## src/rtl/morse_blinker.sv

```systemverilog
// morse_blinker: serial Morse sender for letters S-Z on one LED; `define MORSE_EXT_TICK_EN to time symbols from the tick port.
// Latency: first led bit one symbol period after load, done one period after the last bit; no backpressure, go ignored while busy.
module morse_blinker #(
  parameter int unsigned TICK_COUNT = 25000000
) (
  input  logic       clock,
  input  logic       resetn,
  input  logic [2:0] letter,
  input  logic       go,
  input  logic       tick,
  output logic       led,
  output logic       busy,
  output logic       done
);

  typedef enum logic {IDLE, SEND} state_t;

  state_t      state;
  logic [12:0] shreg;
  logic [3:0]  len;
  logic        go_q;
  logic        start;
  logic        sym_tick;
  logic [12:0] pat_sel;
  logic [3:0]  len_sel;

  assign start = go & ~go_q;

  // Patterns left-aligned in 13 bits, dot = 1, dash = 111, gap = 0.
  always_comb begin
    pat_sel = '0;
    len_sel = '0;
    case (letter)
      3'd0: begin pat_sel = 13'b1010100000000; len_sel = 4'd5;  end
      3'd1: begin pat_sel = 13'b1110000000000; len_sel = 4'd3;  end
      3'd2: begin pat_sel = 13'b1010111000000; len_sel = 4'd7;  end
      3'd3: begin pat_sel = 13'b1010101110000; len_sel = 4'd9;  end
      3'd4: begin pat_sel = 13'b1011101110000; len_sel = 4'd9;  end
      3'd5: begin pat_sel = 13'b1110101011100; len_sel = 4'd11; end
      3'd6: begin pat_sel = 13'b1110101110111; len_sel = 4'd13; end
      3'd7: begin pat_sel = 13'b1110111010100; len_sel = 4'd11; end
      default: begin pat_sel = '0; len_sel = '0; end
    endcase
  end

`ifdef MORSE_EXT_TICK_EN
  assign sym_tick = tick;
`else
  localparam int DIV_W = $clog2(TICK_COUNT);
  localparam logic [DIV_W-1:0] DIV_MAX = DIV_W'(TICK_COUNT - 1);

  logic [DIV_W-1:0] div;
  logic             unused_tick;

  assign unused_tick = tick;
  assign sym_tick    = (div == DIV_MAX);

  // Restarting on load makes the first symbol a full period long.
  always_ff @(posedge clock or posedge resetn) begin
    if (resetn) begin
      div <= '0;
    end else if ((state == IDLE) && start) begin
      div <= '0;
    end else if (sym_tick) begin
      div <= '0;
    end else begin
      div <= div + DIV_W'(1);
    end
  end
`endif

  always_ff @(posedge clock or posedge resetn) begin
    if (resetn) begin
      state <= IDLE;
      shreg <= '0;
      len   <= '0;
      go_q  <= 1'b0;
      led   <= 1'b0;
      busy  <= 1'b0;
      done  <= 1'b0;
    end else begin
      go_q <= go;
      done <= 1'b0;
      case (state)
        IDLE: begin
          led <= 1'b0;
          if (start) begin
            shreg <= pat_sel;
            len   <= len_sel;
            busy  <= 1'b1;
            state <= SEND;
          end
        end
        SEND: begin
          if (sym_tick) begin
            if (len != 4'd0) begin
              led   <= shreg[12];
              shreg <= {shreg[11:0], 1'b0};
              len   <= len - 4'd1;
            end else begin
              // One dark period after the last bit, then finish.
              led   <= 1'b0;
              busy  <= 1'b0;
              done  <= 1'b1;
              state <= IDLE;
            end
          end
        end
      endcase
    end
  end

endmodule

```

## config.mk

```make
export PLATFORM = ihp-sg13g2
export DESIGN_NAME = morse_blinker
export DESIGN_NICKNAME = d
export VERILOG_FILES = /design/src/rtl/morse_blinker.sv
export SDC_FILE = /design/constraint.sdc
export NUM_CORES = 1
export LEC_CHECK = 0
export ABC_AREA = 1
export CORE_MARGIN = 24
export CORE_UTILIZATION = 45
export CTS_BUF_LIST = sg13g2_buf_8
export CTS_CLUSTER_DIAMETER = 40
export DETAILED_ROUTE_END_ITERATION = 8
export DONT_BUFFER_PORTS = 1
export SLEW_MARGIN = 20
export SYNTH_ARGS = -nofsm -noshare
export SYNTH_HDL_FRONTEND = slang
export SYNTH_SLANG_ARGS = --single-unit
```

## constraint.sdc

```tcl
create_clock -name clock -period 2.2 [get_ports clock]
set_clock_uncertainty 0.05 [all_clocks]
set_input_delay 0.11 -clock clock [delete_from_list [all_inputs] [get_ports clock]]
set_output_delay 0.11 -clock clock [all_outputs]
set_load 0.02 [all_outputs]
```

; ---- Yosys cells after proc, flatten, opt, wreduce, memory -nomap -nowiden
; Memory sizes are Yosys's and may differ from the RTL's.
; Index checks and enable logic that the tools add are counted.
[word_totals]
regBits = 47
rom_bits = 112
input_bits = 7
output_inout_bits = 3
n_memories = 1
[memory_table]
columns = name, depth, word_bits, read_ports, rd_clocked_by_memory_dff, write_ports, line_no
row1 = (name not given), 8, 14, 1, 0, 0, 33  ; case (letter)
[classes]
n_addsub = 2
n_eq_ne = 5
n_mux = 24
bitwise_logic = 3
n_reduce_logical = 4
[op_table]
columns = op, count
row1 = $mux 25, 2
row2 = $mux 13, 3
row3 = $pmux 13 s2, 1
row4 = $add 25x1->25 const B, 1
row5 = $eq 25x25->1 const B, 1
row6 = $mux 4, 3
row7 = $mux 1, 11
row8 = $pmux 4 s2, 1
row9 = $pmux 1 s2, 3
row10 = $reduce_and 3->1, 2
row11 = $ne 2x1->1 const B, 2
row12 = $ne 2x2->1 const B, 2
row13 = $reduce_bool 4->1, 1
row14 = $sub 4x1->4 const B, 1
row15 = $not 1->1, 2
row16 = $and 1x1->1, 1
row17 = $logic_and 1x1->1, 1

; ---- Depth between registers and ports, before layout
; Gate-level depths: netlist of the first run.
[logic_depth]
ltp_word = 4
depth_mapped = 12
ltp_nobuf = 12

; ---- Least setup slack after synthesis of the first run
; Ideal clock, no wire load.
[synth_path]
path_type = register to register
from = register div[0]
to = register div[24]
setup_ps = 127
t_arrival_ps = 1556
required_time_ps = 2023
slack_ps = 467
stages_incl_launch_ff = 12
n_path_buf = 0
period_less_slack_ps = 1733
path_cell_list = dfrbpq_1 -> nand2_2 -> nor3_2 -> nand4_1 -> nor3_2 -> nand3_1 -> nor3_2 -> nand4_1 -> nor3_2 -> nand2_1 -> nand2_1 -> a21oi_1
[synth_between]
elab_chain_len = 3
word_cells_on_any_way = 4
cone_classes = 1 x add/sub / 1 x eq/ne / 2 x mux
[synth_lines]
columns = element, line_no
row1 = "start, declared", 52  ; logic [DIV_W-1:0] div;
row2 = "start signal, assigned", 67  ; div <= div + DIV_W'(1);
row3 = $add 25x1->25 or $eq 25x25->1 (tied branches), "67, 56"
row4 = $mux 25 (*), 64  ; end else if (sym_tick) begin
row5 = $mux 25 (*), 62  ; end else if ((state == IDLE) && start) begin
; Mark *: on every way between the ends. The rest lies on a longest branch, timed or not.
; A chain may end at the register's enable or synchronous reset.

; ---- Worst setup path in the final report of the first run
; Same ends and word-level chain as after synthesis.

==> results of run 1 <==
[power by group]
group	switching [mW]	internal (mW)
Sequential	0.0403	1.27
Clock	0.204	0.302
Combinational	0.0644	0.0537
Total	0.308	1.62
[registers in the layout (all words and copies together), names as in the netlist]
register / count
div: 25
shreg: 13
len: 4
busy: 1
done: 1
go_q: 1
led: 1
state: 1
[Yosys cell counts]
library cell | number | share of area, %
inv_1 | 44 | 6.0
nor2_2 | 2 | 0.54
nor2_1 | 34 | 6.2
a221oi_1 | 1 | 0.36
nor3_1 | 21 | 4.8
nor3_2 | 5 | 2.0
o21ai_1 | 16 | 3.6
a21o_1 | 1 | 0.32
nand2_1 | 30 | 5.4
nor4_1 | 2 | 0.54
dfrbpq_1 | 47 | 58
and3_1 | 2 | 0.63
a22oi_1 | 8 | 2.2
nand2_2 | 1 | 0.27
mux2_1 | 3 | 1.4
nand2b_1 | 4 | 0.91
inv_2 | 1 | 0.18
nor2b_1 | 3 | 0.68
and2_1 | 1 | 0.23
nand3_1 | 7 | 1.6
a21oi_1 | 13 | 2.9
nand4_1 | 3 | 0.82
buf_1 | 5 | 0.91
[critical path, cell delays in order, from the launching register on]
cell	delay, ps
dfrbpq_1	210
nand2_2	80
nor3_2	130
nand4_1	170
nor3_2	150
nand3_1	180
nor3_2	120
nand4_1	230
nor3_2	190
nand2_1	110
nand2_1	50
a21oi_1	50
[worst paths after layout]
path,from,to,slack (ps),cells past startpoint
hold reg to reg,div[20],div[20],240,2
max in group asynchronous,resetn,len[3],1430,3
min in group asynchronous,resetn,div[24],160,1
setup / recovery,div[0],div[24],390,11
setup reg to reg,div[0],div[24],390,11
hold / removal,go,state,40,2
[repair_timing]
| action | CTS | global route |
|---|---|---|
| hold buffers | 1 | 0 |
| hold endpoints to repair | 1 | 0 |
| setup buffers | 0 | 0 |
[area by class of cell]
type                    count  area, µm²
inverters                  45        247
flip-flops and latches     47       2300
fillers                   479       4180
multi-input cells         157       1420
clock buffers               9        212
clock inverters             1       5.44
repair buffers             22        171
[per-layer routing]
metal | global-route usage (%) | wire length [µm] | share of wire, %
Metal2 | 9.96 | 2840 | 50
Metal4 | 0 | 112 | 2.0
Metal3 | 7.37 | 2730 | 48
Metal5 | 0 | 0 | 0
[stage by stage]
stage / hold WS (ps) / total power, mW / util (%) / instance area (µm²)
2_1_floorplan: 92.2 / 1.41 / - / 4000
3_3_place_gp: 92.9 / 1.43 / 48.3 / 4120
3_5_place_dp: 93.0 / 1.44 / 48.3 / 4120
4_1_cts: 35.0 / 1.94 / 51.0 / 4350
5_1_grt: 48.1 / 2.01 / 51.0 / 4350
6_report: 44.0 / 1.93 / 51.0 / 4350
[logic make-up after synthesis]
family,share of synthesized area (%)
mux,1.36
buf+inv,7.07
flops,57.5
simple gates,24.6
compound gates,9.42
==> summary.md, run 1 <==
| Metric | Value |
|---|---|
| Worst Setup Start Kind | register |
| Cell Count, Final, Fillers Out | 281 |
| Share of cells above drive strength 1 | 6.76% |
| Min Tclk post-route | 1810 ps |
| Worst vdd ir | 4.55 mV |
| WL final | 5680 µm |
| Routed wire per std cell | 20.2 µm |
| Global-route wire length before repair | 9700 µm |
| Setup TNS Final | 0 ps |
| Diode count | 0 |
| CP endpoint kind | register |
| Post-cts sizing count | 0 |
| H-tree depth | 3 |
| Clock latency on the worst-skew pair | 170 ps |
| Post-synthesis sequential area ratio | 57.5% |
| Cell variety after synth | 23 |
| Initial antenna violation count | 0 |
| Die width | 142 µm |
| Worst slew pin tran | 287 ps |
| Slew Limit Fails | 0 |
| Initial Util | 46.9% |
| Critical-path maximum fanout | 4 |
| Most frequent cells in the layout | 47 x dfrbpq_1, 45 x inv_1, 34 x nor2_1 |
| DRC | 0 |
| Final GP Congestion | 0.449 |
| CTS tree | built |
| Total GRT Usage | 4.26% |
| DP Cell Count | 270 |
| Commonest non-fill, non-tap cell in the layout | dfrbpq_1 |
| Final net count | 289 |
| CTS root buffer | buf_8 |
| First-pass DRT Iterations | 4 |
| Layout area overhead | 8.79% |
| Leak | 282 nW |
| Final WS setup | 385 ps |
| Pin count of the biggest net entering global routing | 9 |
| Fmax | 0.551 GHz |
| Routed Antenna Nets | 0 |
| WP data arrival | 1810 ps |
| Total die area | 0.0203 mm² |
| Synth warnings | 1 |
| Worst-path clk slew | 30 ps |
| CP required | 2200 ps |
| Status | finished, final reports clean |
| Fin crit share | 82.5% |
| Vias in the first global route | 1738 |
| Relative slew slack | 88.6% |
| Vias | 1671 |
| Total gr overflow | 0 |
| Hold Path Class | in -> reg |
| CTS Buf Count | 9 |
| Synthesized area per cell | 15.8 µm² |
| Pre-CTS WS | 407 ps |
| Post-synth net total | 261 |
| Buffers on Ports | 0 |
| Vias per inst | 5.95 |
| Mapped Area | 0.00400 mm² |
| Pins over their fanout limit | 0 |
| Final setup viols | 0 |
| Clock Sinks | 47 |
| DR iter-0 viols | 80 |
| Tap Count | 0 |
| Hpwl dp | 4250 µm |
| Critical setup path kind | reg -> reg |
| Post-synthesis register bit count | 47 |
| Max cap viols | 0 |
| Final Hold Viols | 0 |
| PwrDens | 444 mW/mm² |
| Number of I/O pins | 10 |
| Cell Rows | 24 |
| CTS Buffer Depth | 2 |
| Total core area | 0.00853 mm² |
| Die H | 142 µm |
| RSZ-0062 raised after global routing | false |
| Cells after synthesis | 254 |
No activity file was read; power rests on OpenSTA's default activity.
==> run 2, diff against run 1 <==
ABC_AREA = 0   (was 1)
clock period = 1.61 ns   (was 2.2 ns; I/O delays follow)
==> run 2 against run 1 <==
Effect of this change:
- synthesized cell count fell by 3.5%
- die area rose by 3.7%
- flip-flop and latch count is the same
- sequential share of layout area shrank 2.5 points
- routed wire length grew 6.6%
- core utilization is 1.2 points higher
- largest cell class unchanged
- register-to-register slack worse by 210 ps
- highest routed layer unchanged
- first-iteration DRC count increased by 7.5%
==> summary.md, run 2 <==
| Metric | Value |
|---|---|
| CTS tree | built |
| Setup TNS Final | 0 ps (unchanged) |
| Initial antenna violation count | 0 (unchanged) |
| Pin count of the biggest net entering global routing | 11 (+2) |
| Clock latency on the worst-skew pair | 170 ps (about the same) |
| Synth top cells by count | 47 x dfrbpq_1, 36 x nor2_1, 19 x inv_1 |
| Filler Cells Inserted | 490 (+2.3%) |
| Status | finished, final reports clean |
| Mux share of post-synthesis cell area | 1.29% (-0.072 points) |
| Cell chain of the critical path | nor4_1 -> and3_1 -> and4_1 -> buf_1 -> buf_1 -> a221oi_1 |
| Die H | 145 µm (+1.8%) |
| Hpwl dp | 4590 µm (+7.8%) |
| CP endpoint kind | register |
| DP Cell Count | 258 (-4.4%) |
| Simple-gate share of the synthesized area | 23.8% (-0.84 points) |
| Worst slew pin tran | 357 ps (+70.3 ps) |
| CTS Buffer Depth | 2 (unchanged) |
| WP data arrival | 1410 ps (-400 ps) |
| Synth warnings | 1 (unchanged) |
| Total GRT Usage | 4.28% (+0.020 points) |
| Routed length on Metal2 | 3150 µm (+11%) |
| Worst vdd ir | 3.50 mV (-23%) |
| WP buf/inv | 2 (+2) |
| Cell Rows | 24 (unchanged) |
| Count leader, synth | dfrbpq_1 |
| Share of cells above drive strength 1 | 6.32% (-0.44 points) |
| CP delay by family, top | simple AND/OR/NAND/NOR gates |
| Worst-path clk slew | 30 ps (about the same) |
| Cells after synthesis | 245 (-3.5%) |
| Post-synthesis xor/xnor area fraction | 8.58% (+8.6 points) |
| CTS Buf Count | 9 (unchanged) |
| Synthesized area per cell | 17.3 µm² (+9.5%) |
| Post-synthesis sequential area ratio | 54.5% (-3.1 points) |
| Critical setup path kind | reg -> reg |
| Routed wire per std cell | 22.5 µm (+11%) |
| Vias per inst | 6.22 (+4.6%) |
| Vias in the first global route | 1810 (+4.1%) |
| Most frequent cells in the layout | 47 x dfrbpq_1, 36 x nor2_1, 20 x inv_1 |
| Slew Limit Fails | 0 (unchanged) |
| Fmax | 0.698 GHz (+27%) |
| Leak | 284 nW (+0.58%) |
| Main synth FF type | dfrbpq_1 |
| Global-route wire length before repair | 10300 µm (+6.2%) |
| Initial Util | 48.3% (+1.4 points) |
| PwrDens | 482 mW/mm² (+8.6%) |
| Pins over their fanout limit | 0 (unchanged) |
| Fin crit share | 89.0% (+6.5 points) |
| Utilization of the core after routing | 52.2% (+1.2 points) |
| Regs by FF count | div (25), shreg (13), len (4) |
| Yosys top cell by area | dfrbpq_1 |
| Metal3 Use GR | 7.02% (-0.35 points) |
| H-tree depth | 3 (unchanged) |
| Hold Path Class | in -> reg |
| Final setup viols | 0 (unchanged) |
| Total die area | 0.0210 mm² (+3.7%) |
| Design area | 0.00457 mm² (+5.0%) |
| Die width | 145 µm (+1.8%) |
| Layout area overhead | 8.11% |
| Grt Metal2 use | 10.5% (+0.53 points) |
| Cell variety after synth | 28 (+22%) |
| DR iter-0 viols | 86 (+7.5%) |
| Buffers on Ports | 0 (unchanged) |
| CP max stage cell | nor4_1 |
| Commonest non-fill, non-tap cell in the layout | dfrbpq_1 |
| Fin Hold WS | 1.72 ps (-42.2 ps) |
| Final Hold Viols | 0 (unchanged) |
| First-pass DRT Iterations | 4 (unchanged) |
| Max cap viols | 0 (unchanged) |
| Synth top area share | 54.5% (-3.1 points) |
| Postcts setup bufs | 0 (unchanged) |
| Final GP Congestion | 0.466 (+3.6%) |
| CTS root buffer | buf_8 |
| Min Tclk post-route | 1430 ps (-382 ps) |
| RSZ-0062 raised after global routing | false |
| Dpl cell area | 0.00434 mm² (+5.2%) |
| Diode count | 0 (unchanged) |
| Final net count | 277 (-4.2%) |
| Total core area | 0.00875 mm² (+2.6%) |
| Most flops, register | div |
| CP dominant cell by count | buf_1 |
| Worst Setup Start Kind | register |
| Post-synthesis register bit count | 47 (unchanged) |
| Most used routing layer | Metal2 |
| WL Metal4 | 55 µm (-51%) |
| Metal3 WL | 2850 µm (+4.4%) |
| Tap Count | 0 (unchanged) |
| Cell Count, Final, Fillers Out | 269 (-4.3%) |
| Routed Antenna Nets | 0 (unchanged) |
| Synth top area cells | dfrbpq_1 54%, nor2_1 6.2%, xor2_1 5.5% |
| CP required | 1590 ps (-610 ps) |
| Vias | 1674 (+0.18%) |
| Compound-Gate Fraction of Synth Area | 7.55% (-1.9 points) |
| Relative slew slack | 85.8% (-2.8 points) |
| Clock Sinks | 47 (unchanged) |
| Total gr overflow | 0 (unchanged) |
| DRC | 0 (unchanged) |
| Post-synth net total | 252 (-3.4%) |
| Metal4 Use GR | 0% (unchanged) |
| Critical-path maximum fanout | 7 (+3) |
| Max reg flops | 25 (unchanged) |
| WL final | 6060 µm (+6.6%) |
| Number of I/O pins | 10 (unchanged) |
| Largest family of logic cells by synthesized area | simple AND/OR/NAND/NOR gates |
| Crit-path max cell delay | 220 ps (about the same) |
| Mapped Area | 0.00423 mm² (+5.6%) |
[run 2: cell types whose count changed in the layout (fill, tap and decap cells not counted), moves of 5 or more]
cell and delta:
nand4_1 +7, nand2_1 -17, a221oi_1 +5, inv_1 -25
o21ai_1 -5, a22oi_1 -5, xor2_1 +16, nor3_1 -16
and4_1 +5, nand3_1 +5, xnor2_1 +9
[run 2: where the power goes]
group / internal, mW / switching (mW)
clock: 0.412 / 0.270
combinational: 0.00986 / 0.0198
sequential: 1.49 / 0.000205
total: 1.91 / 0.290
[run 2: cells by family after synthesis]
| group | count (synthesis) |
|---|---|
| flops | 47 |
| compound gates | 31 |
| xor+xnor | 25 |
| simple gates | 110 |
| mux | 3 |
| buf+inv | 29 |
[run 2: worst paths after layout]
path / from / to / slack [ps] / depth (start not counted)
setup reg to reg: div[8] / shreg[4] / 180 / 6
hold / removal: letter[0] / shreg[3] / 2 / 2
setup / recovery: div[8] / shreg[4] / 180 / 6
hold reg to reg: shreg[11] / shreg[12] / 250 / 2
min in group asynchronous: resetn / div[5] / 150 / 1
max in group asynchronous: resetn / shreg[0] / 910 / 3
[run 2: routing by layer]
metal / share of wire (%) / vias to the layer above
Metal1: - / 925
Metal2: 52 / 741
Metal3: 47 / 8
Metal4: 0.91 / 0
Metal5: 0 / -
[run 2: cell type report]
| class | instances | area, µm² | share of cell area [%] |
|---|---|---|---|
| flip-flops and latches | 47 | 2300 | 50.4 |
| multi-input cells | 169 | 1740 | 38.1 |
| clock buffers | 9 | 212 | 4.64 |
| repair buffers | 24 | 205 | 4.49 |
| inverters | 19 | 103 | 2.26 |
| clock inverters | 1 | 5.44 | 0.119 |
[run 2: stage by stage]
stage	total power, mW	setup slack [ps]
3_3_place_gp	1.53	213
6_report	2.20	177
5_1_grt	2.26	62.7
4_1_cts	2.22	176
2_1_floorplan	1.53	222
3_5_place_dp	1.53	190
[run 2: what timing repair did]
item | 4_1_cts | 5_1_grt
hold endpoints to repair | 1 | 0
resized for setup | 0 | 0
hold buffers | 1 | 0
==> run 3, diff against run 2 <==
ABC_AREA = 1   (was 0)
==> run 3 against run 2 <==
Effect of this change:
- sequential power rose by 20%
- non-clock buffer count grew 9
- flip-flop and latch count unchanged
- first-iteration DRC count rose by 2.3%
- core utilization up 0.42 points
- die area is 3.6% lower
- critical endpoint is now div[23]
- routed wire length is 5.3% lower
- count of clock-buffer cells in the layout did not move
- hold slack gained 53 ps
- final area down 1.7%
==> summary.md, run 3 (synthesized netlist as in run 1, its figures left out) <==
| Metric | Value |
|---|---|
| Die H | 142 µm (-1.8%) |
| Status | finished, final reports clean |
| Vias per inst | 5.80 (-6.8%) |
| Routed wire per std cell | 19.3 µm (-14%) |
| Slew Limit Fails | 0 (unchanged) |
| Most frequent cells in the layout | 50 x inv_1, 44 x dfrbpq_1, 34 x nor2_1 |
| CP endpoint kind | register |
| CTS tree | built |
| Clock Sinks | 47 (unchanged) |
| Metal3 WL | 2780 µm (-2.3%) |
| Most flops, register | div |
| Number of I/O pins | 10 (unchanged) |
| Cell Rows | 24 (unchanged) |
| H-tree depth | 3 (unchanged) |
| PwrDens | 597 mW/mm² (+24%) |
| CP required | 1620 ps (+30 ps) |
| Total gr overflow | 0 (unchanged) |
| Initial Util | 46.9% (-1.4 points) |
| Final GP Congestion | 0.448 (-3.8%) |
| Worst vdd ir | 4.25 mV (+22%) |
| Initial antenna violation count | 0 (unchanged) |
| Buffers on Ports | 0 (unchanged) |
| DP Cell Count | 274 (+6.2%) |
| Design area | 0.00449 mm² (-1.7%) |
| Die width | 142 µm (-1.8%) |
| Leak | 270 nW (-4.8%) |
| Max cap viols | 0 (unchanged) |
| R2r endpoint | div[23] |
| Critical setup path kind | reg -> reg |
| Diode count | 0 (unchanged) |
| Min Tclk post-route | 1590 ps (+160 ps) |
| Vias | 1728 (+3.2%) |
| Final net count | 300 (+8.3%) |
| Routed length on Metal2 | 2890 µm (-8.5%) |
| DR iter-0 viols | 88 (+2.3%) |
| Worst Setup Start Kind | register |
| Global-route wire length before repair | 9800 µm (-4.9%) |
| Final WS setup | 16.9 ps (-160 ps) |
| Regs by FF count | div (25), shreg (13), len (4) |
| Share of cells above drive strength 1 | 9.40% (+3.1 points) |
| Worst slew pin tran | 257 ps (-99.8 ps) |
| Tap Count | 0 (unchanged) |
| Total core area | 0.00853 mm² (-2.5%) |
| CTS Buffer Depth | 2 (unchanged) |
| WL final | 5740 µm (-5.3%) |
| WP data arrival | 1600 ps (+190 ps) |
| Total die area | 0.0203 mm² (-3.6%) |
| Final Hold Viols | 0 (unchanged) |
| CTS Buf Count | 9 (unchanged) |
| Routed Antenna Nets | 0 (unchanged) |
| Fin Hold WS | 54.6 ps (+52.8 ps) |
| Pin count of the biggest net entering global routing | 9 (-2) |
| Vias in the first global route | 1806 (-0.22%) |
| Clock latency on the worst-skew pair | 170 ps (about the same) |
| First-pass DRT Iterations | 4 (unchanged) |
| Hold Path Class | in -> reg |
| Pre-CTS WS | -0.239 ps (-190 ps) |
| CTS root buffer | buf_8 |
| RR Startpoint | div[1] |
| Worst setup path end | div[23] |
| Worst reg2reg path depth | 13 (+7) |
| Final setup viols | 0 (unchanged) |
| Worst-path clk slew | 30 ps (about the same) |
| Max reg flops | 25 (unchanged) |
| DRC | 0 (unchanged) |
| RSZ-0062 raised after global routing | true |
| Pins over their fanout limit | 0 (unchanged) |
| Utilization of the core after routing | 52.6% (+0.42 points) |
| Cell Count, Final, Fillers Out | 298 (+11%) |
| Critical-path maximum fanout | 4 (-3) |
| Dpl cell area | 0.00415 mm² (-4.2%) |
| Layout area overhead | 12.2% |
| WL Metal4 | 68 µm (+24%) |
| Fmax | 0.628 GHz (-10%) |
| Worst reg-to-reg setup slack | 20 ps (-160 ps) |
| Commonest non-fill, non-tap cell in the layout | inv_1 |
| Relative slew slack | 89.7% (+4.0 points) |
| Hpwl dp | 4230 µm (-7.8%) |
| Total GRT Usage | 4.32% (+0.041 points) |
| Fin crit share | 98.9% (+9.9 points) |
| Worst Setup SP | div[1] |
run 3: worst min-delay path by stage:
stage	startpoint	to	slack (ps)	depth (start not counted)
after floorplan	go	go_q	60	0
after global placement	go	go_q	60	0
after detailed placement	go	go_q	60	0
after CTS	letter[0]	len[2]	40	3
after global routing	letter[0]	len[2]	50	3
final	letter[0]	len[2]	50	3
run 3: repair_timing:
item | 4_1_cts | 5_1_grt
setup buffers | 0 | 8
endpoints found under the hold margin | 2 | 0
gates resized for setup | 0 | 8
endpoints found under the setup margin | 0 | 29
hold buffers | 1 | 0
run 3: worst max-delay path, cell delays in order, from the launching register on:
cell and delay, ps:
dfrbpq_2 190, nand2_2 70, nor3_2 90, nand4_1 150, nor3_2 100, nand3_1 120, nor3_2 110, nand4_1 100
buf_2 120, nor3_2 170, inv_2 60, nor2_2 60, nor2_1 50, nor2_2 40
run 3: cell type report:
cell class / count / area, µm²
clock buffer: 9 / 212
sequential: 47 / 2310
clock inverter: 7 / 38.1
inverter: 45 / 249
multi-input combinational: 157 / 1420
timing repair buffer: 33 / 261
fill: 503 / 4040
run 3: power breakdown:
part           switching [mW]  internal [mW]
Sequential             0.0562           1.74
Clock                   0.300          0.424
Combinational          0.0906         0.0773
Total                   0.447           2.24
run 3: per-layer routing:
layer	GRT usage, %	vias to the layer above	share of wire [%]
Metal4	0	0	1.2
Metal5	0	-	0
Metal3	7.63	12	49
Metal2	9.89	765	50
Metal1	-	951	-
run 3: per-stage QoR:
stage	total power, mW	TNS [ps]
2_1_floorplan	1.92	-576
3_3_place_gp	1.96	0
3_5_place_dp	1.97	-0.239
4_1_cts	2.70	0
5_1_grt	2.80	-1600
6_report	2.68	0
